This design was run with modified .lib files in place of the original ASAP7 PDK's. Gate delays, capacitances and power were changed (see the excerpt below), so these are not the results of the original ASAP7. The PDK's .lef, .gds and wire RC files are unchanged.

<file path="src/rtl/decode2_4_seq.sv">
// decode2_4_seq: buffered 2-to-4 decoder. Encoded {en, code} symbols queue in
// a DEPTH-entry FIFO and are expanded into a registered one-hot word on a
// valid/ready output stream. Total buffering is DEPTH+1 symbols.
// Optional per-code hit counters are enabled by defining DECODE2_4_SEQ_STATS_EN.
module decode2_4_seq #(
  parameter int DEPTH = 4
`ifdef DECODE2_4_SEQ_STATS_EN
  , parameter int CNT_W = 8
`endif
) (
  input  logic                         clk,
  input  logic                         rst_n,
  input  logic                         in_valid,
  output logic                         in_ready,
  input  logic [1:0]                   in_code,
  input  logic                         in_en,
  output logic                         out_valid,
  input  logic                         out_ready,
  output logic [3:0]                   out_onehot,
  output logic [$clog2(DEPTH+2)-1:0]   level
`ifdef DECODE2_4_SEQ_STATS_EN
  ,
  input  logic                         stats_clr,
  output logic [4*CNT_W-1:0]           hit_cnt
`endif
);

  localparam int PW = $clog2(DEPTH);
  localparam int CW = $clog2(DEPTH + 1);
  localparam int LW = $clog2(DEPTH + 2);

  typedef enum logic {EMPTY, FULL} state_t;

  state_t        state;
  state_t        next_state;
  logic [2:0]    mem [DEPTH];
  logic [PW-1:0] wr_ptr;
  logic [PW-1:0] rd_ptr;
  logic [CW-1:0] count;
  logic          push;
  logic          pop;
  logic [2:0]    head;

  // Full/empty comes from the separate count so pointers can wrap freely.
  assign in_ready  = (count != CW'(DEPTH));
  assign push      = in_valid && in_ready;
  assign head      = mem[rd_ptr];
  assign out_valid = (state == FULL);
  assign level     = LW'(count) + LW'(state == FULL);

  // Storage array: written on push only, no reset needed for the data.
  always_ff @(posedge clk) begin
    if (push) begin
      mem[wr_ptr] <= {in_en, in_code};
    end
  end

  // FIFO pointers and occupancy; simultaneous push and pop leave count alone.
  always_ff @(posedge clk or negedge rst_n) begin
    if (!rst_n) begin
      wr_ptr <= '0;
      rd_ptr <= '0;
      count  <= '0;
    end else begin
      if (push) wr_ptr <= wr_ptr + PW'(1);
      if (pop)  rd_ptr <= rd_ptr + PW'(1);
      case ({push, pop})
        2'b10:   count <= count + CW'(1);
        2'b01:   count <= count - CW'(1);
        default: count <= count;
      endcase
    end
  end

  // Output stage state register.
  always_ff @(posedge clk or negedge rst_n) begin
    if (!rst_n) begin
      state <= EMPTY;
    end else begin
      state <= next_state;
    end
  end

  // Output stage next-state: refill the register whenever it is empty or drained.
  always_comb begin
    next_state = state;
    pop        = 1'b0;
    case (state)
      EMPTY: begin
        if (count != '0) begin
          pop        = 1'b1;
          next_state = FULL;
        end
      end
      FULL: begin
        if (out_ready) begin
          if (count != '0) begin
            pop = 1'b1;
          end else begin
            next_state = EMPTY;
          end
        end
      end
      default: next_state = EMPTY;
    endcase
  end

  // Decode the FIFO head into the one-hot register when it is loaded.
  always_ff @(posedge clk or negedge rst_n) begin
    if (!rst_n) begin
      out_onehot <= 4'b0000;
    end else if (pop) begin
      out_onehot <= head[2] ? (4'b0001 << head[1:0]) : 4'b0000;
    end
  end

`ifdef DECODE2_4_SEQ_STATS_EN
  logic [CNT_W-1:0] hits [4];

  // Saturating hit counters per delivered non-zero word; clear has priority.
  always_ff @(posedge clk or negedge rst_n) begin
    if (!rst_n) begin
      for (int k = 0; k < 4; k++) hits[k] <= '0;
    end else if (stats_clr) begin
      for (int k = 0; k < 4; k++) hits[k] <= '0;
    end else if (out_valid && out_ready) begin
      for (int k = 0; k < 4; k++) begin
        if (out_onehot[k] && (hits[k] != {CNT_W{1'b1}})) begin
          hits[k] <= hits[k] + 1'b1;
        end
      end
    end
  end

  for (genvar g = 0; g < 4; g++) begin : g_pack
    assign hit_cnt[g*CNT_W +: CNT_W] = hits[g];
  end
`endif

endmodule
</file>
<file path="config.mk">
export PLATFORM = asap7
export DESIGN_NAME = decode2_4_seq
export DESIGN_NICKNAME = d
export VERILOG_FILES = /design/src/rtl/decode2_4_seq.sv
export SDC_FILE = /design/constraint.sdc
export NUM_CORES = 1
export LEC_CHECK = 0
export BC_NLDM_LIB_FILES = /design/modified/asap7sc7p5t_AO_RVT_FF_nldm_211120.lib /design/modified/asap7sc7p5t_INVBUF_RVT_FF_nldm_220122.lib /design/modified/asap7sc7p5t_OA_RVT_FF_nldm_211120.lib /design/modified/asap7sc7p5t_SIMPLE_RVT_FF_nldm_211120.lib /design/modified/asap7sc7p5t_SEQ_RVT_FF_nldm_220123.lib
export BUFFER_PORTS_ARGS = -buffer_cell BUFx4_ASAP7_75t_R
export CAP_MARGIN = 20
export CORE_MARGIN = 1
export CORE_UTILIZATION = 41
export CORNER = BC
export CTS_BUF_LIST = BUFx8_ASAP7_75t_R
export CTS_CLUSTER_SIZE = 30
export DETAILED_ROUTE_END_ITERATION = 8
export PLACE_DENSITY = 0.71
export SLEW_MARGIN = 0
export SYNTH_ARGS = -nofsm -noshare
export SYNTH_HDL_FRONTEND = slang
export SYNTH_SLANG_ARGS = --single-unit
export TNS_END_PERCENT = 5
</file>
<file path="constraint.sdc">
# times in ps, capacitances in fF
create_clock -name clk -period 280 [get_ports clk]
set_clock_uncertainty 20 [all_clocks]
set_input_delay 56 -clock clk [delete_from_list [all_inputs] [get_ports clk]]
set_output_delay 56 -clock clk [all_outputs]
set_load 10 [all_outputs]
</file>
<file path="asap7_excerpts/config.mk">
# Excerpt of asap7/config.mk
# The design's config.mk overrides what is set with ?=.
export DONT_USE_CELLS          = *x1p*_ASAP7* *xp*_ASAP7*
export DONT_USE_CELLS          += SDF* ICG*
export PLACE_DENSITY ?= 0.60
export MIN_ROUTING_LAYER       ?= M2
export MIN_CLK_ROUTING_LAYER   ?= M4
export MAX_ROUTING_LAYER       ?= M7
</file>
<file path="asap7_excerpts/tech.lef">
# Excerpt of asap7/lef/asap7_tech_1x_201209.lef
LAYER M2
  TYPE ROUTING ;
  DIRECTION HORIZONTAL ;
  WIDTH 0.018 ;
  PITCH 0.045 0.036 ;
END M2
LAYER M3
  TYPE ROUTING ;
  DIRECTION VERTICAL ;
  PITCH 0.036 ;
  WIDTH 0.018 ;
END M3
LAYER M4
  TYPE ROUTING ;
  DIRECTION HORIZONTAL ;
  PITCH 0.048 ;
  WIDTH 0.024 ;
END M4
LAYER M5
  TYPE ROUTING ;
  DIRECTION VERTICAL ;
  PITCH 0.048 ;
  WIDTH 0.024 ;
END M5
LAYER M6
  TYPE ROUTING ;
  DIRECTION HORIZONTAL ;
  PITCH 0.064 ;
  WIDTH 0.032 ;
END M6
LAYER M7
  TYPE ROUTING ;
  DIRECTION VERTICAL ;
  PITCH 0.064 ;
  WIDTH 0.032 ;
  TYPE ROUTING ;
  DIRECTION VERTICAL ;
END M7
# Excerpt of asap7/lef/asap7sc7p5t_28_R_1x_220121a.lef
SITE asap7sc7p5t
  CLASS CORE ;
  SIZE 0.054 BY 0.270 ;
END asap7sc7p5t
</file>
<file path="asap7_excerpts/setRC.tcl">
# Excerpt of asap7/setRC.tcl
# Resistance in kohm and capacitance in fF, per um of wire. Final timing uses extracted values instead.
set_layer_rc -layer M2 -resistance 4.62311E-02 -capacitance 1.84542E-01
set_layer_rc -layer M3 -resistance 3.63251E-02 -capacitance 1.53955E-01
set_layer_rc -layer M4 -resistance 2.03083E-02 -capacitance 1.89434E-01
set_layer_rc -layer M5 -resistance 1.93005E-02 -capacitance 1.71593E-01
set_layer_rc -layer M6 -resistance 1.18619E-02 -capacitance 1.76146E-01
set_layer_rc -layer M7 -resistance 1.25311E-02 -capacitance 1.47030E-01
set_wire_rc -signal -resistance 3.23151E-02 -capacitance 1.73323E-01
set_wire_rc -clock -resistance 5.13971E-02 -capacitance 1.44549E-01
</file>
<file path="asap7_excerpts/modified/cells.lib">
/* modified .lib (not the original values) */
/* An excerpt, not the whole library; the values are the modified ones that the flow read. It holds,
   for a selection of cell families, the type with the most instances after synthesis of the first
   run. Some cells of the worst setup path after layout of the first run are included. Delay tables
   are given for some arcs of that path, cut to the rows and columns near its slews and loads. Of an
   arc's conditions, only those that set its delay on the path are kept. The other tables are
   samples, cut to their first index points. Units and nominal conditions, the same in each file,
   are given once. Everything else is left out. */
/* /design/modified/asap7sc7p5t_AO_RVT_FF_nldm_211120.lib (modified) */
library (asap7sc7p5t_AO_RVT_FF_nldm_211120) {
  delay_model : table_lookup;
  capacitive_load_unit (1,ff);
  leakage_power_unit : "1pW";
  time_unit : "1ps";
  voltage_unit : "1V";
  nom_voltage : 0.77;
  lu_table_template (delay_template_7x7_x1) {
    variable_1 : input_net_transition;
    variable_2 : total_output_net_capacitance;
  }
  power_lut_template (power_template_7x7_x1) {
    variable_1 : input_transition_time;
    variable_2 : total_output_net_capacitance;
  }
  cell (AO21x1_ASAP7_75t_R) {
    area : 0.08748;
    leakage_power () {
      value : 159.109;
    }
    pin (Y) {
      direction : output;
      function : "(A1 * A2) + (B)";
      timing () {
        related_pin : "A1";
        timing_sense : positive_unate;
        timing_type : combinational;
        cell_rise (delay_template_7x7_x1) {
          index_1 ("5, 10, 20");
          index_2 ("0.72, 1.44, 2.88");
          values ( \
            "12.3055, 14.5756, 18.6417", \
            "13.1817, 15.4555, 19.5162", \
            "14.6324, 16.9478, 21.0517" \
          );
        }
      }
      internal_power () {
        related_pin : "B";
        when : "(!A1 * !A2)";
        rise_power (power_template_7x7_x1) {
          index_1 ("5, 10");
          index_2 ("0.72, 1.44");
          values ( \
            "0.215494, 0.225632", \
            "0.205147, 0.213489" \
          );
        }
      }
    }
    pin (A1) {
      direction : input;
      capacitance : 0.502206;
      rise_capacitance : 0.502206;
      fall_capacitance : 0.495394;
    }
    pin (A2) {
      direction : input;
      capacitance : 0.51368;
      rise_capacitance : 0.51368;
      fall_capacitance : 0.513541;
    }
    pin (B) {
      direction : input;
      capacitance : 0.513915;
      rise_capacitance : 0.507723;
      fall_capacitance : 0.513915;
    }
  }
}
/* /design/modified/asap7sc7p5t_INVBUF_RVT_FF_nldm_220122.lib (modified) */
library (asap7sc7p5t_INVBUF_RVT_FF_nldm_211120) {
  lu_table_template (delay_template_7x7_x1) {
    variable_1 : input_net_transition;
    variable_2 : total_output_net_capacitance;
  }
  power_lut_template (power_template_7x7_x1) {
    variable_1 : input_transition_time;
    variable_2 : total_output_net_capacitance;
  }
  cell (BUFx4_ASAP7_75t_R) {
    area : 0.10206;
    pin (Y) {
      direction : output;
      function : "A";
      timing () {
        related_pin : "A";
        timing_sense : positive_unate;
        timing_type : combinational;
        cell_fall (delay_template_7x7_x1) {
          index_1 ("5, 10, 20");
          index_2 ("5.76, 11.52");
          values ( \
            "24.0939, 28.8636", \
            "25.8328, 30.6198", \
            "29.7007, 34.4856" \
          );
        }
      }
    }
    pin (A) {
      direction : input;
      capacitance : 0.430655;
      rise_capacitance : 0.430655;
      fall_capacitance : 0.430302;
    }
  }
  cell (BUFx6f_ASAP7_75t_R) {
    area : 0.1458;
    leakage_power () {
      value : 730.604;
    }
    pin (Y) {
      direction : output;
      function : "A";
    }
    pin (A) {
      direction : input;
      capacitance : 0.986538;
      rise_capacitance : 0.986538;
      fall_capacitance : 0.983919;
    }
  }
  cell (INVx1_ASAP7_75t_R) {
    area : 0.04374;
    leakage_power () {
      value : 53.4906;
    }
    pin (Y) {
      direction : output;
      function : "!A";
      timing () {
        related_pin : "A";
        timing_sense : negative_unate;
        timing_type : combinational;
        cell_rise (delay_template_7x7_x1) {
          index_1 ("40, 80, 160");
          index_2 ("0.72, 1.44, 2.88");
          values ( \
            "12.3934, 16.4632, 22.9415", \
            "16.6577, 22.2455, 30.8813", \
            "22.869, 30.2867, 41.7928" \
          );
        }
      }
      internal_power () {
        related_pin : "A";
        rise_power (power_template_7x7_x1) {
          index_1 ("5, 10, 20");
          index_2 ("0.72, 1.44");
          values ( \
            "0.257588, 0.265292", \
            "0.248013, 0.25265", \
            "0.251358, 0.253169" \
          );
        }
      }
    }
    pin (A) {
      direction : input;
      capacitance : 0.526461;
      rise_capacitance : 0.526432;
      fall_capacitance : 0.526461;
    }
  }
}
/* /design/modified/asap7sc7p5t_OA_RVT_FF_nldm_211120.lib (modified) */
library (asap7sc7p5t_OA_RVT_FF_nldm_211120) {
  lu_table_template (delay_template_7x7_x1) {
    variable_1 : input_net_transition;
    variable_2 : total_output_net_capacitance;
  }
  cell (OA211x2_ASAP7_75t_R) {
    area : 0.11664;
    leakage_power () {
      value : 139.535;
    }
    pin (Y) {
      direction : output;
      function : "(A1 * B * C) + (A2 * B * C)";
      timing () {
        related_pin : "A1";
        timing_sense : positive_unate;
        timing_type : combinational;
        cell_rise (delay_template_7x7_x1) {
          index_1 ("5, 10, 20");
          index_2 ("1.44, 2.88");
          values ( \
            "12.0026, 13.791", \
            "12.8828, 14.6118", \
            "14.5775, 16.3485" \
          );
        }
      }
    }
    pin (A1) {
      direction : input;
      capacitance : 0.476226;
      rise_capacitance : 0.472242;
      fall_capacitance : 0.476226;
    }
    pin (A2) {
      direction : input;
      capacitance : 0.501969;
      rise_capacitance : 0.501659;
      fall_capacitance : 0.501969;
    }
    pin (B) {
      direction : input;
      capacitance : 0.384575;
      rise_capacitance : 0.384575;
      fall_capacitance : 0.378656;
    }
    pin (C) {
      direction : input;
      capacitance : 0.39359;
      rise_capacitance : 0.39359;
      fall_capacitance : 0.386445;
    }
  }
}
/* /design/modified/asap7sc7p5t_SIMPLE_RVT_FF_nldm_211120.lib (modified) */
library (asap7sc7p5t_SIMPLE_RVT_FF_nldm_250407) {
  lu_table_template (delay_template_7x7) {
    variable_1 : input_net_transition;
    variable_2 : total_output_net_capacitance;
  }
  cell (AND4x1_ASAP7_75t_R) {
    area : 0.10206;
    cell_leakage_power : 155.773;
    leakage_power () {
      value : 155.773;
    }
    pin (Y) {
      direction : output;
      function : "(A * B * C * D)";
      timing () {
        related_pin : "A";
        timing_sense : positive_unate;
        timing_type : combinational;
        cell_rise (delay_template_7x7) {
          index_1 ("5, 10, 20");
          index_2 ("0.72, 1.44, 2.88");
          values ( \
            "12.3723, 14.2477, 17.396", \
            "13.1247, 14.9993, 18.1397", \
            "14.809, 16.6751, 19.806" \
          );
        }
      }
    }
    pin (A) {
      direction : input;
      capacitance : 0.611559;
      rise_capacitance : 0.610441;
      fall_capacitance : 0.611559;
    }
    pin (B) {
      direction : input;
      capacitance : 0.570889;
      rise_capacitance : 0.570889;
      fall_capacitance : 0.561084;
    }
    pin (C) {
      direction : input;
      capacitance : 0.569263;
      rise_capacitance : 0.569263;
      fall_capacitance : 0.558588;
    }
    pin (D) {
      direction : input;
      capacitance : 0.585952;
      rise_capacitance : 0.585952;
      fall_capacitance : 0.574599;
    }
  }
  cell (NAND2x1_ASAP7_75t_R) {
    area : 0.08748;
    cell_leakage_power : 127.79;
    leakage_power () {
      value : 127.79;
    }
    pin (Y) {
      direction : output;
      function : "(!A) + (!B)";
      timing () {
        related_pin : "A";
        timing_sense : negative_unate;
        timing_type : combinational;
        cell_rise (delay_template_7x7) {
          index_1 ("5, 10, 20");
          index_2 ("0.72, 1.44, 2.88");
          values ( \
            "6.04885, 7.61062, 10.6465", \
            "7.3273, 8.8984, 11.9549", \
            "9.58955, 11.4589, 14.6359" \
          );
        }
      }
    }
    pin (A) {
      direction : input;
      capacitance : 0.917133;
      rise_capacitance : 0.917133;
      fall_capacitance : 0.888513;
    }
    pin (B) {
      direction : input;
      capacitance : 0.918467;
      rise_capacitance : 0.917099;
      fall_capacitance : 0.918467;
    }
  }
  cell (NOR2x2_ASAP7_75t_R) {
    area : 0.1458;
    cell_leakage_power : 214.691;
    leakage_power () {
      value : 214.691;
    }
    pin (Y) {
      direction : output;
      function : "(!A * !B)";
      timing () {
        related_pin : "A";
        timing_sense : negative_unate;
        timing_type : combinational;
        cell_rise (delay_template_7x7) {
          index_1 ("5, 10, 20");
          index_2 ("1.44, 2.88, 5.76");
          values ( \
            "7.10289, 9.10822, 13.0238", \
            "8.35276, 10.4279, 14.3673", \
            "9.9667, 12.4489, 16.8209" \
          );
        }
      }
    }
    pin (A) {
      direction : input;
      capacitance : 1.39148;
      rise_capacitance : 1.34559;
      fall_capacitance : 1.39148;
    }
    pin (B) {
      direction : input;
      capacitance : 1.46954;
      rise_capacitance : 1.46954;
      fall_capacitance : 1.46676;
    }
  }
  cell (OR3x1_ASAP7_75t_R) {
    area : 0.08748;
    cell_leakage_power : 189.297;
    leakage_power () {
      value : 189.297;
    }
    pin (Y) {
      direction : output;
      function : "(A) + (B) + (C)";
      timing () {
        related_pin : "A";
        timing_sense : positive_unate;
        timing_type : combinational;
        cell_rise (delay_template_7x7) {
          index_1 ("5, 10");
          index_2 ("0.72, 1.44, 2.88");
          values ( \
            "8.08828, 9.77354, 12.9323", \
            "9.22768, 10.9151, 14.0799" \
          );
        }
      }
    }
    pin (A) {
      direction : input;
      capacitance : 0.464123;
      rise_capacitance : 0.464123;
      fall_capacitance : 0.463252;
    }
    pin (B) {
      direction : input;
      capacitance : 0.435363;
      rise_capacitance : 0.427037;
      fall_capacitance : 0.435363;
    }
    pin (C) {
      direction : input;
      capacitance : 0.45885;
      rise_capacitance : 0.449546;
      fall_capacitance : 0.45885;
    }
  }
  cell (TIEHIx1_ASAP7_75t_R) {
    area : 0.04374;
    cell_leakage_power : 1.64321;
    leakage_power () {
      value : 1.64321;
    }
    pin (H) {
      direction : output;
      function : "1";
    }
  }
  cell (XNOR2x2_ASAP7_75t_R) {
    area : 0.16038;
    cell_leakage_power : 308.73;
    leakage_power () {
      value : 308.73;
    }
    pin (Y) {
      direction : output;
      function : "(A * B) + (!A * !B)";
      timing () {
        related_pin : "A";
        timing_sense : negative_unate;
        timing_type : combinational;
        when : "!B";
        cell_fall (delay_template_7x7) {
          index_1 ("10, 20, 40");
          index_2 ("1.44, 2.88, 5.76");
          values ( \
            "24.8117, 27.2853, 31.3619", \
            "27.1041, 29.5668, 33.6439", \
            "30.2156, 32.6788, 36.7482" \
          );
        }
      }
    }
    pin (A) {
      direction : input;
      capacitance : 0.963194;
      rise_capacitance : 0.957489;
      fall_capacitance : 0.963194;
    }
    pin (B) {
      direction : input;
      capacitance : 0.902763;
      rise_capacitance : 0.902763;
      fall_capacitance : 0.817213;
    }
  }
}
/* /design/modified/asap7sc7p5t_SEQ_RVT_FF_nldm_220123.lib (modified) */
library (asap7sc7p5t_SEQ_RVT_FF_nldm_220123) {
  lu_table_template (delay_template_7x7) {
    variable_1 : input_net_transition;
    variable_2 : total_output_net_capacitance;
  }
  power_lut_template (passive_power_template_7x1) {
    variable_1 : input_transition_time;
  }
  cell (DFFASRHQNx1_ASAP7_75t_R) {
    area : 0.37908;
    leakage_power () {
      value : 404.223;
    }
    pin (QN) {
      direction : output;
      function : "IQN";
      timing () {
        related_pin : "CLK";
        timing_sense : non_unate;
        timing_type : rising_edge;
        cell_fall (delay_template_7x7) {
          index_1 ("5, 10, 20, 40");
          index_2 ("5.76, 11.52, 23.04");
          values ( \
            "59.7733, 76.2412, 105.638", \
            "61.4004, 77.8677, 107.239", \
            "64.3738, 80.8383, 110.204", \
            "68.7679, 85.2424, 114.644" \
          );
        }
      }
    }
    pin (CLK) {
      direction : input;
      capacitance : 0.367301;
      rise_capacitance : 0.367301;
      fall_capacitance : 0.367159;
      internal_power () {
        when : "(!D * !RESETN * !SETN * !QN)";
        rise_power (passive_power_template_7x1) {
          index_1 ("5, 10");
          values ( \
            "0.54189, 0.534049" \
          );
        }
      }
    }
    pin (D) {
      direction : input;
      capacitance : 0.455103;
      rise_capacitance : 0.455103;
      fall_capacitance : 0.452973;
    }
    pin (RESETN) {
      direction : input;
      capacitance : 0.586124;
      rise_capacitance : 0.586124;
      fall_capacitance : 0.584221;
    }
    pin (SETN) {
      direction : input;
      capacitance : 0.850056;
      rise_capacitance : 0.84834;
      fall_capacitance : 0.850056;
    }
    ff (IQN,IQNN) {
      clear : "!SETN";
      clocked_on : "CLK";
      next_state : "!D";
      preset : "!RESETN";
    }
  }
}
</file>
Results with the modified .lib:
# ---- Word level (Yosys, flattened, before mapping)
# Memories as Yosys holds them, arrays and structs flattened.
# Index checks and enable logic that the tools add are counted.
dict set report totals {
  regBits 12
  mem_bits_rw 12
  input_bits 7
  output_inout_bits 9
  wordCells 28
  mem_count 1
}
dict set report op_classes {
  add_sub_neg 5
  eq_ne 3
  shift 1
  muxes 9
  bitwise 1
  n_reduce_logical 3
}
# memory depth word_bits rd rd_clocked_by_memory_dff wr line_no
set memory_table {}
lappend memory_table {mem 4 3 1 0 1 36} ;# logic [2:0] mem [DEPTH];
# cell count
set op_table {}
lappend op_table {{$pmux W3 S2} 1}
lappend op_table {{$mux W1} 5}
lappend op_table {{$add A2 B1 Y2 const B} 2}
lappend op_table {{$mux W4} 1}
lappend op_table {{$pmux W1 S2} 2}
lappend op_table {{$shl A1 B2 Y4 const A} 1}
lappend op_table {{$add A3 B1 Y3} 1}
lappend op_table {{$add A3 B1 Y3 const B} 1}
lappend op_table {{$ne A3 B3 Y1 const B} 1}
lappend op_table {{$reduce_bool A3 Y1} 1}
lappend op_table {{$sub A3 B1 Y3 const B} 1}
lappend op_table {{$eq A2 B1 Y1 const B} 1}
lappend op_table {{$eq A2 B2 Y1 const B} 1}
lappend op_table {{$reduce_bool A2 Y1} 1}
lappend op_table {{$logic_and A1 B1 Y1} 1}
lappend op_table {{$not A1 Y1} 1}

# ---- Depth between registers and ports, before layout
# Gate-level depths: netlist of the first run.
dict set report depth {
  depth_word 6
  mapped_depth 6
  mapped_depth_nobuf 4
}

# ---- Worst setup path before layout of the first run
# OpenSTA, ideal clock, no wires.
dict set report synth_timing {
  path_kind {register -> output}
  start {register count[1]}
  end {output level[2]}
  arrival_ps 109.5
  path_slack_ps 94.5
  path_stages_with_launch 4
  n_path_buf 1
  path_cell_list {DFFASRHQNx1 > BUFx4f > OR3x1 > XNOR2x2}
}
dict set report synth_via {
  elab_chain_cells 1
}
# item line_no
set synth_lines {}
lappend synth_lines {{start: declaration} 39} ;# logic [CW-1:0] count;
lappend synth_lines {{start signal: assignment} 68} ;# 2'b10: count <= count + CW'(1);
lappend synth_lines {{start signal: assignment} 69} ;# 2'b01: count <= count - CW'(1);
lappend synth_lines {{start signal: assignment} 70} ;# default: count <= count;
lappend synth_lines {{$add A3 B1 Y3} 49} ;# assign level = LW'(count) + LW'(state == FULL);
lappend synth_lines {{end: declaration} 20} ;# output logic [$clog2(DEPTH+2)-1:0] level
# Every way passes these cells.

# ---- Worst setup path after layout of the first run
dict set report layout_timing {
  start {register count[2]}
  end {output level[2]}
}
# Same word-level chain as after synthesis.

# ---- Use of the excerpt's cells after synthesis of the first run
# cell count area_um2
set synth_cells_by_type {}
lappend synth_cells_by_type {INVx1 19 0.831}
lappend synth_cells_by_type {DFFASRHQNx1 12 4.549}
lappend synth_cells_by_type {AO21x1 11 0.962}
lappend synth_cells_by_type {AND4x1 6 0.612}
lappend synth_cells_by_type {XNOR2x2 5 0.802}
lappend synth_cells_by_type {BUFx6f 5 0.729}
lappend synth_cells_by_type {NAND2x1 5 0.437}
lappend synth_cells_by_type {OR3x1 5 0.437}
lappend synth_cells_by_type {OA211x2 4 0.467}
lappend synth_cells_by_type {NOR2x2 2 0.292}
lappend synth_cells_by_type {TIEHIx1 1 0.044}
lappend synth_cells_by_type {{other types (20)} 62 9.229}
lappend synth_cells_by_type {{all cells} 137 19.391}

# ---- Slew, load and delay along the final worst setup path of the first run
# Loads are pin plus wire capacitance. Wire resistance can move a delay away from a plain table lookup.
dict set report layout_launch {
  path_kind {register -> output}
  launch_clock_arrival_ps 36.9
}
# cell arc edges input_wire_delay_ps in_slew_ps output_load_fF arc_delay_ps out_arrival_ps
set layout_path_arcs {}
lappend layout_path_arcs {DFFASRHQNx1 CLK->QN rise->fall 0.0 11.8 5.88 62.1 99.0}
lappend layout_path_arcs {INVx1 A->Y fall->rise 0.5 44.7 2.44 21.7 121.2}
lappend layout_path_arcs {XNOR2x2 A->Y rise->fall 0.3 27.4 0.90 27.3 148.8}
lappend layout_path_arcs {BUFx4 A->Y fall->fall 0.1 7.0 10.25 27.9 176.8}
dict set report layout_path_end {
  arrival_ps 178.0
  required_ps 204.0
  path_slack_ps 26.0
}

Results with the modified .lib:
==> results of run 1 <==
==> synthesized netlist by cell type (4+ instances only) <==
master,instances
AND2x2_ASAP7_75t_R,6
AND4x1_ASAP7_75t_R,6
AO21x1_ASAP7_75t_R,11
AO32x1_ASAP7_75t_R,4
AOI21x1_ASAP7_75t_R,6
BUFx3_ASAP7_75t_R,4
BUFx6f_ASAP7_75t_R,5
DFFASRHQNx1_ASAP7_75t_R,12
DFFHQNx1_ASAP7_75t_R,12
INVx1_ASAP7_75t_R,19
NAND2x1_ASAP7_75t_R,5
OA211x2_ASAP7_75t_R,4
OA21x2_ASAP7_75t_R,4
OR3x1_ASAP7_75t_R,5
XNOR2x2_ASAP7_75t_R,5
==> layout make-up <==
type,instances,area (um^2),area share
clock buffers,4,0.6998,0.03173
inverters,19,0.8311,0.03767
multi-input cells,79,8.894,0.4032
flip-flops and latches,24,8.048,0.3648
well taps,50,1.458,0.06609
tie cells,12,0.5249,0.02379
repair buffers,16,1.604,0.07270
==> per-stage QoR <==
| step | cells | hold slack (ps) | area [um^2] | util |
|---|---|---|---|---|
| after CTS | 204 | 11.04 | 22.06 | 0.4803 |
| after global placement | 199 | 16.52 | 21.29 | 0.4635 |
| after detailed placement | 199 | 17.53 | 21.29 | 0.4635 |
| final | 204 | 10.98 | 22.06 | 0.4803 |
| after global routing | 204 | 11.15 | 22.06 | 0.4803 |
| after floorplan | 148 | 15.20 | 19.87 | - |
==> worst paths after layout <==
kind	slack [ps]	to	start
max	26	level[2]	count[2]$_DFFE_PN0P_
min	11	out_onehot[2]$_DFFE_PN0P_	rst_n
max reg2reg	95	out_onehot[2]$_DFFE_PN0P_	rd_ptr[0]$_DFFE_PN0P_
min reg2reg	18	mem[0][1]$_DFFE_PP_	mem[0][1]$_DFFE_PP_
max in group asynchronous	217	wr_ptr[1]$_DFFE_PN0P_	rst_n
min in group clk	18	mem[0][1]$_DFFE_PP_	mem[0][1]$_DFFE_PP_
==> flip-flops by register name (all words and copies together), names as in the netlist <==
signal      count
mem            12
out_onehot      4
count           3
rd_ptr          2
wr_ptr          2
out_valid       1
==> report_power, final <==
part / switching (W) / internal (W) / leakage, nW / total [W]
Sequential: 0.0000732 / 0.000370 / 6.76 / 0.000443
Combinational: 0.000210 / 0.000365 / 17.5 / 0.000575
Clock: 0.0000315 / 0.0000837 / 1.70 / 0.000115
Total: 0.000314 / 0.000819 / 26.0 / 0.00113
==> logic make-up after synthesis <==
family,Yosys count,share of synthesized area
AOI/OAI and AO/OA,35,0.2045
and+or+nand+nor,35,0.1782
buffers and inverters,33,0.1241
DFF,24,0.4150
xor gates and xnor gates,9,0.07594
other,1,0.002256
==> metal layers <==
| metal | up-vias | routed length, um | global-route usage |
|---|---|---|---|
| M7 | - | 0 | 0 |
| M4 | 14 | 17 | 0.01004 |
| M1 | 473 | - | - |
| M2 | 654 | 102 | 0.09724 |
| M6 | 0 | 0 | 0 |
| M3 | 54 | 165 | 0.1127 |
| M5 | 0 | 14 | 0.02436 |
==> placed cells by master, fill, tap and decap left out, types with 6 or more instances in the layout <==
master                    n
INVx1_ASAP7_75t_R        19
BUFx4_ASAP7_75t_R        15
DFFASRHQNx1_ASAP7_75t_R  12
TIEHIx1_ASAP7_75t_R      12
DFFHQNx1_ASAP7_75t_R     12
AO21x1_ASAP7_75t_R       11
AND2x2_ASAP7_75t_R        6
AND4x1_ASAP7_75t_R        6
AOI21x1_ASAP7_75t_R       6
==> key figures, run 1 <==
Layout
  • Antenna diode instance count: 0
  • Fraction of layout instances using a drive strength above 1: 0.3247
  • # fillers: 244
  • Post-layout nets: 162
  • Synth-to-Final Area Change: 13.76%

Job
  • Max-cap violations: 0

GRT
  • Leftover overflow at the end of global routing: 0
  • Vias in the first global route: approximately 1200
  • First-pass GRT wire length: between 500 and 600 um
  • Overall fraction of global-route tracks in use: 0.05059
  • Largest net degree at the start of global routing: 14

Worst setup path
  • Cell family with the largest share of critical-path delay: flip-flops
  • Arrival time reported for the critical path endpoint: 178 ps
  • Cell at the slowest stage of the critical path: DFFASRHQNx1_ASAP7_75t_R
  • Required time reported for the critical path endpoint: 204 ps
  • Levels on crit path: 3
  • Cell-by-cell trace of the critical path: INVx1 -> XNOR2x2 -> BUFx4
  • Total buffers and inverters traversed by the critical path: 2
  • Maximum fanout along the worst path: 8
  • Critical Path Sink Type: output port
  • Crit Path Category: flip-flop to output port
  • Longest individual stage delay on the worst path: between 60 and 70 ps
  • R2R depth: 4
  • CP Launch Type: flip-flop

Die
  • Placeable core area: 45.93 um^2
  • Row cnt: 25
  • Die area: 78.80 um^2
  • Die X: 8.877 um
  • Die height: approximately 9 um
  • Initial standard-cell utilization of the core: 0.4222
  • I/O pin count: 16

Clock tree
  • CTS H-Tree Depth: 1
  • Worst-Skew Late Latency: about 37 ps
  • Clock transition at the registers of the reported paths: 12 ps
  • CTS Root Buffer Type: BUFx8_ASAP7_75t_R
  • Clock tree sinks: 24
  • TritonCTS clock tree: built
  • Maximum number of buffers from clock root to sink: 2
  • Number of hold buffers added after CTS: 1
  • Number of buffers inserted by post-CTS setup repair: 0
  • Number of buffers created by CTS: 3
  • Post-cts gate resize count: 0

Run status
  • Status: finished clean

Synthesis
  • Flop and latch count out of synthesis: 24
  • Share of the yosys chip area belonging to registers: 0.4150
  • Leading post-synthesis cells by cell area: DFFASRHQNx1_ASAP7_75t_R, DFFHQNx1_ASAP7_75t_R, AO21x1_ASAP7_75t_R
  • Share of synthesized flip-flops with an asynchronous set or reset: 0.5000
  • Dominant cell type by area after synthesis: DFFASRHQNx1_ASAP7_75t_R
  • Average size of a mapped cell: about 0.14 um^2
  • Unique masters post-synth: 31
  • Summed instance area of the synthesized netlist: a little under 20 um^2
  • Synthesized instance count: between 100 and 150
  • Area share of the leading cell type in the synthesized netlist: 0.2346
  • Ys flop type: DFFHQNx1_ASAP7_75t_R
  • Warnings, synthesis: 1

Routing
  • Number of DRC markers in iteration 0: 44
  • Wirelength per Cell: approximately 1.5 um
  • Sum of routed wire length over all layers: ~300 um
  • Remaining routing DRC violations: 0
  • Number of optimization iterations in the first detailed-route pass: 3
  • Total via count after detailed routing: 1195
  • Post-route ant nets: 0
  • Via density: 5.858

Placement
  • Setup Slack @ Placement: 68.05 ps
  • Number of buffer cells added on primary ports: 15
  • Final Wtd Congestion: 0.5280
  • Total half-perimeter wirelength after legalization and detailed placement: 245.5 um

STA
  • Worst rel slew slack: 0.7491
  • Setup total negative slack: 0 ps
  • Setup repair after global routing missed its margin: false
  • Highest Clock Rate: 3937 MHz
  • Final Worst Setup Slack: 25.99 ps
  • Final Critical Period: 254.0 ps
  • Max Transition Viols Final: 0
  • Number of hold violations in the final report: 0
  • Final setup viols: 0
  • Measured slew at the worst slew-check pin: 80.30 ps
  • Final cycle utilization of the critical path: 0.9072

Power
  • Overall power of the completed layout: 0.001133 W
  • Maximum vdd drop: 8107 uV
  • Total power per unit cell area: 51380 nW/um^2
  • Static Leakage: 25.99 nW

Hold path
  • Worst hold-check path type: input pin to async pin
Power figures use the tool's default switching activity.
==> run 2, diff against run 1 <==
CORE_ASPECT_RATIO = 0.6   (was unset)
Results with the modified .lib:
==> run 2 against run 1 <==
Compared with the run above: global-route usage down 0.14 points; non-clock buffer count unchanged; combinational power about the same; routed wire length decreased by 1.3%; clock power about the same; count of clock-buffer cells in the layout unchanged; final area shrank 1.6%; largest power group unchanged; highest routed layer unchanged.
==> key figures, run 2 (synthesis gave the netlist of run 1 again) <==
Layout
  • Largest registers: mem x12, out_onehot x4, count x3
  • Post-layout nets: 162 (unchanged)
  • Most flop-heavy register: mem
  • Synth-to-Final Area Change: 11.96%
  • Commonest cells after routing, fill and taps aside: INVx1_ASAP7_75t_R, BUFx4_ASAP7_75t_R, DFFASRHQNx1_ASAP7_75t_R, TIEHIx1_ASAP7_75t_R, DFFHQNx1_ASAP7_75t_R
  • Fraction of layout instances using a drive strength above 1: 0.3247 (unchanged)
  • Leading cell type in the layout, fill and taps excluded: INVx1_ASAP7_75t_R
  • Flip-flop count of the largest register after layout: 12 (unchanged)
  • Fraction of the core area covered by cells at the end of the flow: 0.4808 (about the same)
  • # fillers: 215 (-12%)
  • Antenna diode instance count: 0 (unchanged)

Clock tree
  • Maximum number of buffers from clock root to sink: 2 (unchanged)
  • Number of buffers created by CTS: 3 (unchanged)
  • CTS Root Buffer Type: BUFx8_ASAP7_75t_R
  • TritonCTS clock tree: built
  • Clock transition at the registers of the reported paths: 12 ps (about the same)
  • Clock tree sinks: 24 (unchanged)
  • Number of hold buffers added after CTS: 1 (unchanged)
  • CTS H-Tree Depth: 1 (unchanged)
  • Worst-Skew Late Latency: 37 ps (about the same)
  • Post-cts gate resize count: 0 (unchanged)
  • Number of buffers inserted by post-CTS setup repair: 0 (unchanged)

Die
  • Die X: 10.88 um (+23%)
  • Placeable core area: 45.15 um^2 (-1.7%)
  • Die area: 79.70 um^2 (+1.1%)
  • Die height: 7.327 um (-17%)
  • Row cnt: 19 (-24%)
  • Initial standard-cell utilization of the core: 0.4294 (+0.007228)
  • I/O pin count: 16 (unchanged)

Power
  • Maximum vdd drop: 9310 uV (+15%)
  • Total power per unit cell area: 52270 nW/um^2 (+1.7%)
  • Static Leakage: 25.99 nW (unchanged)

Worst setup path
  • R2R depth: 4 (unchanged)
  • Critical register-to-register path startpoint: rd_ptr[0]$_DFFE_PN0P_
  • Longest individual stage delay on the worst path: 63 ps (about the same)
  • Cell at the slowest stage of the critical path: DFFASRHQNx1_ASAP7_75t_R
  • Critical R2R Capture: out_onehot[0]$_DFFE_PN0P_
  • Cell-by-cell trace of the critical path: INVx1 -> XNOR2x2 -> BUFx4
  • Arrival time reported for the critical path endpoint: 177 ps (about the same)
  • Register-to-register setup slack: 95 ps (about the same)
  • Maximum fanout along the worst path: 8 (unchanged)
  • CP Launch Type: flip-flop
  • Required time reported for the critical path endpoint: 204 ps (about the same)
  • Crit Path Category: flip-flop to output port
  • Critical Path Sink Type: output port

GRT
  • Vias in the first global route: 1114 (-4.0%)
  • Leftover overflow at the end of global routing: 0 (unchanged)
  • Overall fraction of global-route tracks in use: 0.04914 (-0.001446)
  • First-pass GRT wire length: 494 um (-2.2%)
  • Largest net degree at the start of global routing: 14 (unchanged)

Placement
  • Number of buffer cells added on primary ports: 15 (unchanged)
  • Final Wtd Congestion: 0.5597 (+6.0%)
  • Total half-perimeter wirelength after legalization and detailed placement: 247.6 um (+0.86%)

Hold path
  • Worst hold-check path type: input pin to async pin

Routing
  • Sum of routed wire length over all layers: 296 um (-1.3%)
  • Post-route ant nets: 0 (unchanged)
  • Number of DRC markers in iteration 0: 21 (-52%)
  • Wirelength per Cell: 1.542 um (+4.8%)
  • Total via count after detailed routing: 1205 (+0.84%)
  • Remaining routing DRC violations: 0 (unchanged)
  • Number of optimization iterations in the first detailed-route pass: 2 (-1)
  • Via density: 6.276 (+7.1%)

STA
  • Worst rel slew slack: 0.7538 (+0.004692)
  • Setup repair after global routing missed its margin: false
  • Highest Clock Rate: 3946 MHz (+0.22%)
  • Final Critical Period: 253.4 ps (-0.5669 ps)
  • Setup total negative slack: 0 ps (unchanged)
  • Number of hold violations in the final report: 0 (unchanged)
  • Final setup viols: 0 (unchanged)
  • Max Transition Viols Final: 0 (unchanged)
  • Measured slew at the worst slew-check pin: 78.80 ps (-1.501 ps)
  • Final cycle utilization of the critical path: 0.9051 (-0.002025)

Run status
  • Status: finished clean

Job
  • Max-cap violations: 0 (unchanged)
==> run 2: worst max-delay path by stage <==
stage,startpoint,end,slack (ps),cells past startpoint
2_1_floorplan,count[1]$_DFFE_PN0P_,level[2],94,3
3_3_place_gp,count[1]$_DFFE_PN0P_,level[2],72,3
3_5_place_dp,count[2]$_DFFE_PN0P_,level[2],69,3
4_1_cts,count[2]$_DFFE_PN0P_,level[2],27,3
5_1_grt,count[2]$_DFFE_PN0P_,level[2],22,3
6_report,count[2]$_DFFE_PN0P_,level[2],27,3
==> run 2: per-layer routing <==
layer	GRT usage	wire (um)	vias up
M4	0.01930	26	10
M3	0.09206	131	68
M7	0	0	-
M5	0.01815	11	0
M2	0.1116	127	654
M1	-	-	473
M6	0	0	0
==> run 2: critical path: cells and delay by family, from the launching register on <==
family,cells,cell delay [ps]
flip-flops,1,63
buffers and inverters,2,49
XOR/XNOR,1,27
==> run 2: layout make-up <==
class | instances | area (um^2) | area share
Clock buffer | 4 | 0.6998 | 0.03224
Inverter | 19 | 0.8311 | 0.03828
Multi-Input combinational cell | 79 | 8.894 | 0.4097
Sequential cell | 24 | 8.048 | 0.3707
Tap cell | 38 | 1.108 | 0.05104
Tie cell | 12 | 0.5249 | 0.02418
Timing Repair Buffer | 16 | 1.604 | 0.07388
==> run 2: through the flow <==
stage / worst slack (ps) / area [um^2] / power, W / hold slack (ps) / instances
after detailed placement: 68.80 / 20.94 / 0.001025 / 17.07 / 187
after floorplan: 94.45 / 19.87 / 0.001009 / 15.20 / 148
final: 26.56 / 21.71 / 0.001135 / 9.727 / 192
after global placement: 72.16 / 20.94 / 0.001018 / 16.61 / 187
after global routing: 21.72 / 21.71 / 0.001160 / 10.55 / 192
after CTS: 27.26 / 21.71 / 0.001137 / 9.689 / 192
==> run 2: power by group <==
group          leakage (nW)  switching (W)  internal [W]
combinational          17.5       0.000209      0.000365
clock                  1.70      0.0000316     0.0000837
sequential             6.76      0.0000752      0.000370
==> run 3, diff against run 2 <==
MAX_ROUTING_LAYER = M5   (was unset)
Results with the modified .lib:
==> run 3 against run 2 <==
Compared with the run above: non-clock buffer count unchanged; final area unchanged; register-to-register slack about the same; largest cell class unchanged; critical path type unchanged; combinational power barely moved; power hardly changed; clock power hardly changed; hold slack about the same; highest routed layer unchanged.
==> key figures, run 3 (synthesis gave the netlist of run 1 again) <==
Run status
  • Status: finished clean

Die
  • Placeable core area: 45.15 um^2 (unchanged)
  • Row cnt: 19 (unchanged)
  • I/O pin count: 16 (unchanged)
  • Die height: 7.327 um (unchanged)
  • Die area: 79.70 um^2 (unchanged)
  • Die X: 10.88 um (unchanged)
  • Initial standard-cell utilization of the core: 0.4294 (unchanged)

STA
  • Setup total negative slack: 0 ps (unchanged)
  • Final Critical Period: 252.4 ps (-1.018 ps)
  • Highest Clock Rate: 3962 MHz (+0.40%)
  • Setup repair after global routing missed its margin: false
  • Worst hold slack after final layout: 9.760 ps (+0.03298 ps)
  • Worst rel slew slack: 0.7522 (-0.001571)
  • Final setup viols: 0 (unchanged)
  • Max Transition Viols Final: 0 (unchanged)
  • Measured slew at the worst slew-check pin: 79.30 ps (+0.5029 ps)
  • Number of hold violations in the final report: 0 (unchanged)
  • Final cycle utilization of the critical path: 0.9015 (-0.003636)

Power
  • Overall power of the completed layout: 0.001134 W (about the same)
  • Maximum vdd drop: 9226 uV (-0.90%)
  • Static Leakage: 25.99 nW (unchanged)
  • Total power per unit cell area: 52240 nW/um^2 (about the same)

Layout
  • Commonest cells after routing, fill and taps aside: INVx1_ASAP7_75t_R, BUFx4_ASAP7_75t_R, DFFASRHQNx1_ASAP7_75t_R, TIEHIx1_ASAP7_75t_R, DFFHQNx1_ASAP7_75t_R
  • Synth-to-Final Area Change: 11.96% (unchanged)
  • Finished Layout Cells: 192 (unchanged)
  • Largest registers: mem x12, out_onehot x4, count x3
  • Post-layout nets: 162 (unchanged)
  • Antenna diode instance count: 0 (unchanged)
  • Most flop-heavy register: mem
  • Leading cell type in the layout, fill and taps excluded: INVx1_ASAP7_75t_R
  • Flip-flop count of the largest register after layout: 12 (unchanged)
  • Fraction of layout instances using a drive strength above 1: 0.3247 (unchanged)

Routing
  • Post-route ant nets: 0 (unchanged)
  • Number of optimization iterations in the first detailed-route pass: 3 (+1)
  • Total via count after detailed routing: 1184 (-1.7%)
  • Wirelength per Cell: 1.547 um (+0.34%)
  • Sum of routed wire length over all layers: 297 um (+0.34%)
  • Via density: 6.167 (-1.7%)
  • Number of DRC markers in iteration 0: 18 (-14%)
  • Remaining routing DRC violations: 0 (unchanged)

Worst setup path
  • Required time reported for the critical path endpoint: 204 ps (about the same)
  • Crit Path Category: flip-flop to output port
  • CP Launch Type: flip-flop
  • R2R depth: 4 (unchanged)
  • Maximum fanout along the worst path: 8 (unchanged)
  • Arrival time reported for the critical path endpoint: 176 ps (about the same)
  • Critical Path Sink Type: output port

Clock tree
  • Worst-Skew Late Latency: 37 ps (about the same)
  • Number of buffers inserted by post-CTS setup repair: 0 (unchanged)
  • Maximum number of buffers from clock root to sink: 2 (unchanged)
  • Post-cts gate resize count: 0 (unchanged)
  • Number of buffers created by CTS: 3 (unchanged)
  • CTS H-Tree Depth: 1 (unchanged)
  • CTS Root Buffer Type: BUFx8_ASAP7_75t_R
  • Number of hold buffers added after CTS: 1 (unchanged)
  • Clock transition at the registers of the reported paths: 12 ps (about the same)
  • TritonCTS clock tree: built
  • Clock tree sinks: 24 (unchanged)

Hold path
  • Worst hold-check path type: input pin to async pin

GRT
  • Leftover overflow at the end of global routing: 0 (unchanged)
  • Overall fraction of global-route tracks in use: 0.06606 (+0.01692)
  • Largest net degree at the start of global routing: 14 (unchanged)
  • First-pass GRT wire length: 512 um (+3.6%)
  • Vias in the first global route: 1125 (+0.99%)

Job
  • Max-cap violations: 0 (unchanged)

Placement
  • Total half-perimeter wirelength after legalization and detailed placement: 246.9 um (-0.28%)
  • Final Wtd Congestion: 0.6062 (+8.3%)
  • Number of buffer cells added on primary ports: 15 (unchanged)
  • DP Cell Count: 187 (unchanged)
-- run 3: cell counts in the layout (fill, tap and decap cells not counted) --
Identical to the previous run, type by type.
-- run 3: per-stage QoR --
stage	worst slack [ps]	utilization	area [um^2]
finish	27.58	0.4808	21.71
global route	22.68	0.4808	21.71
CTS	27.58	0.4808	21.71
detailed placement	69.14	0.4637	20.94
global placement	72.13	0.4637	20.94
floorplan	94.45	-	19.87
-- run 3: critical path, cell delays in order (launching register included) --
cell and delay (ps):
DFFASRHQNx1_ASAP7_75t_R 63, INVx1_ASAP7_75t_R 21, XNOR2x2_ASAP7_75t_R 26, BUFx4_ASAP7_75t_R 28
-- run 3: final cells by class --
type,count,area [um^2]
well taps,38,1.108
tie cells,12,0.5249
fillers,207,23.44
inverters,19,0.8311
clock buffers,4,0.6998
flip-flops and latches,24,8.048
multi-input cells,79,8.894
repair buffers,16,1.604
-- run 3: worst paths after layout --
| kind | start | to | slack, ps |
|---|---|---|---|
| worst min register to register | mem[2][1]$_DFFE_PP_ | mem[2][1]$_DFFE_PP_ | 17 |
| worst max-delay path | count[2]$_DFFE_PN0P_ | level[2] | 28 |
| worst max register to register | rd_ptr[0]$_DFFE_PN0P_ | out_onehot[2]$_DFFE_PN0P_ | 95 |
| worst min-delay path | rst_n | count[1]$_DFFE_PN0P_ | 10 |
| max in group asynchronous | rst_n | rd_ptr[1]$_DFFE_PN0P_ | 218 |
| min in group clk | mem[2][1]$_DFFE_PP_ | mem[2][1]$_DFFE_PP_ | 17 |
-- run 3: power breakdown --
group / internal (W) / switching, W
combinational: 0.000365 / 0.000209
sequential: 0.000370 / 0.0000750
clock: 0.0000837 / 0.0000310
-- run 3: metal layers --
layer / track usage / routed length [um] / up-vias
M1: - / - / 473
M2: 0.1143 / 127 / 647
M3: 0.09458 / 133 / 54
M4: 0.02078 / 25 / 10
M5: 0.01872 / 12 / 0
M6: - / 0 / 0
M7: - / 0 / -
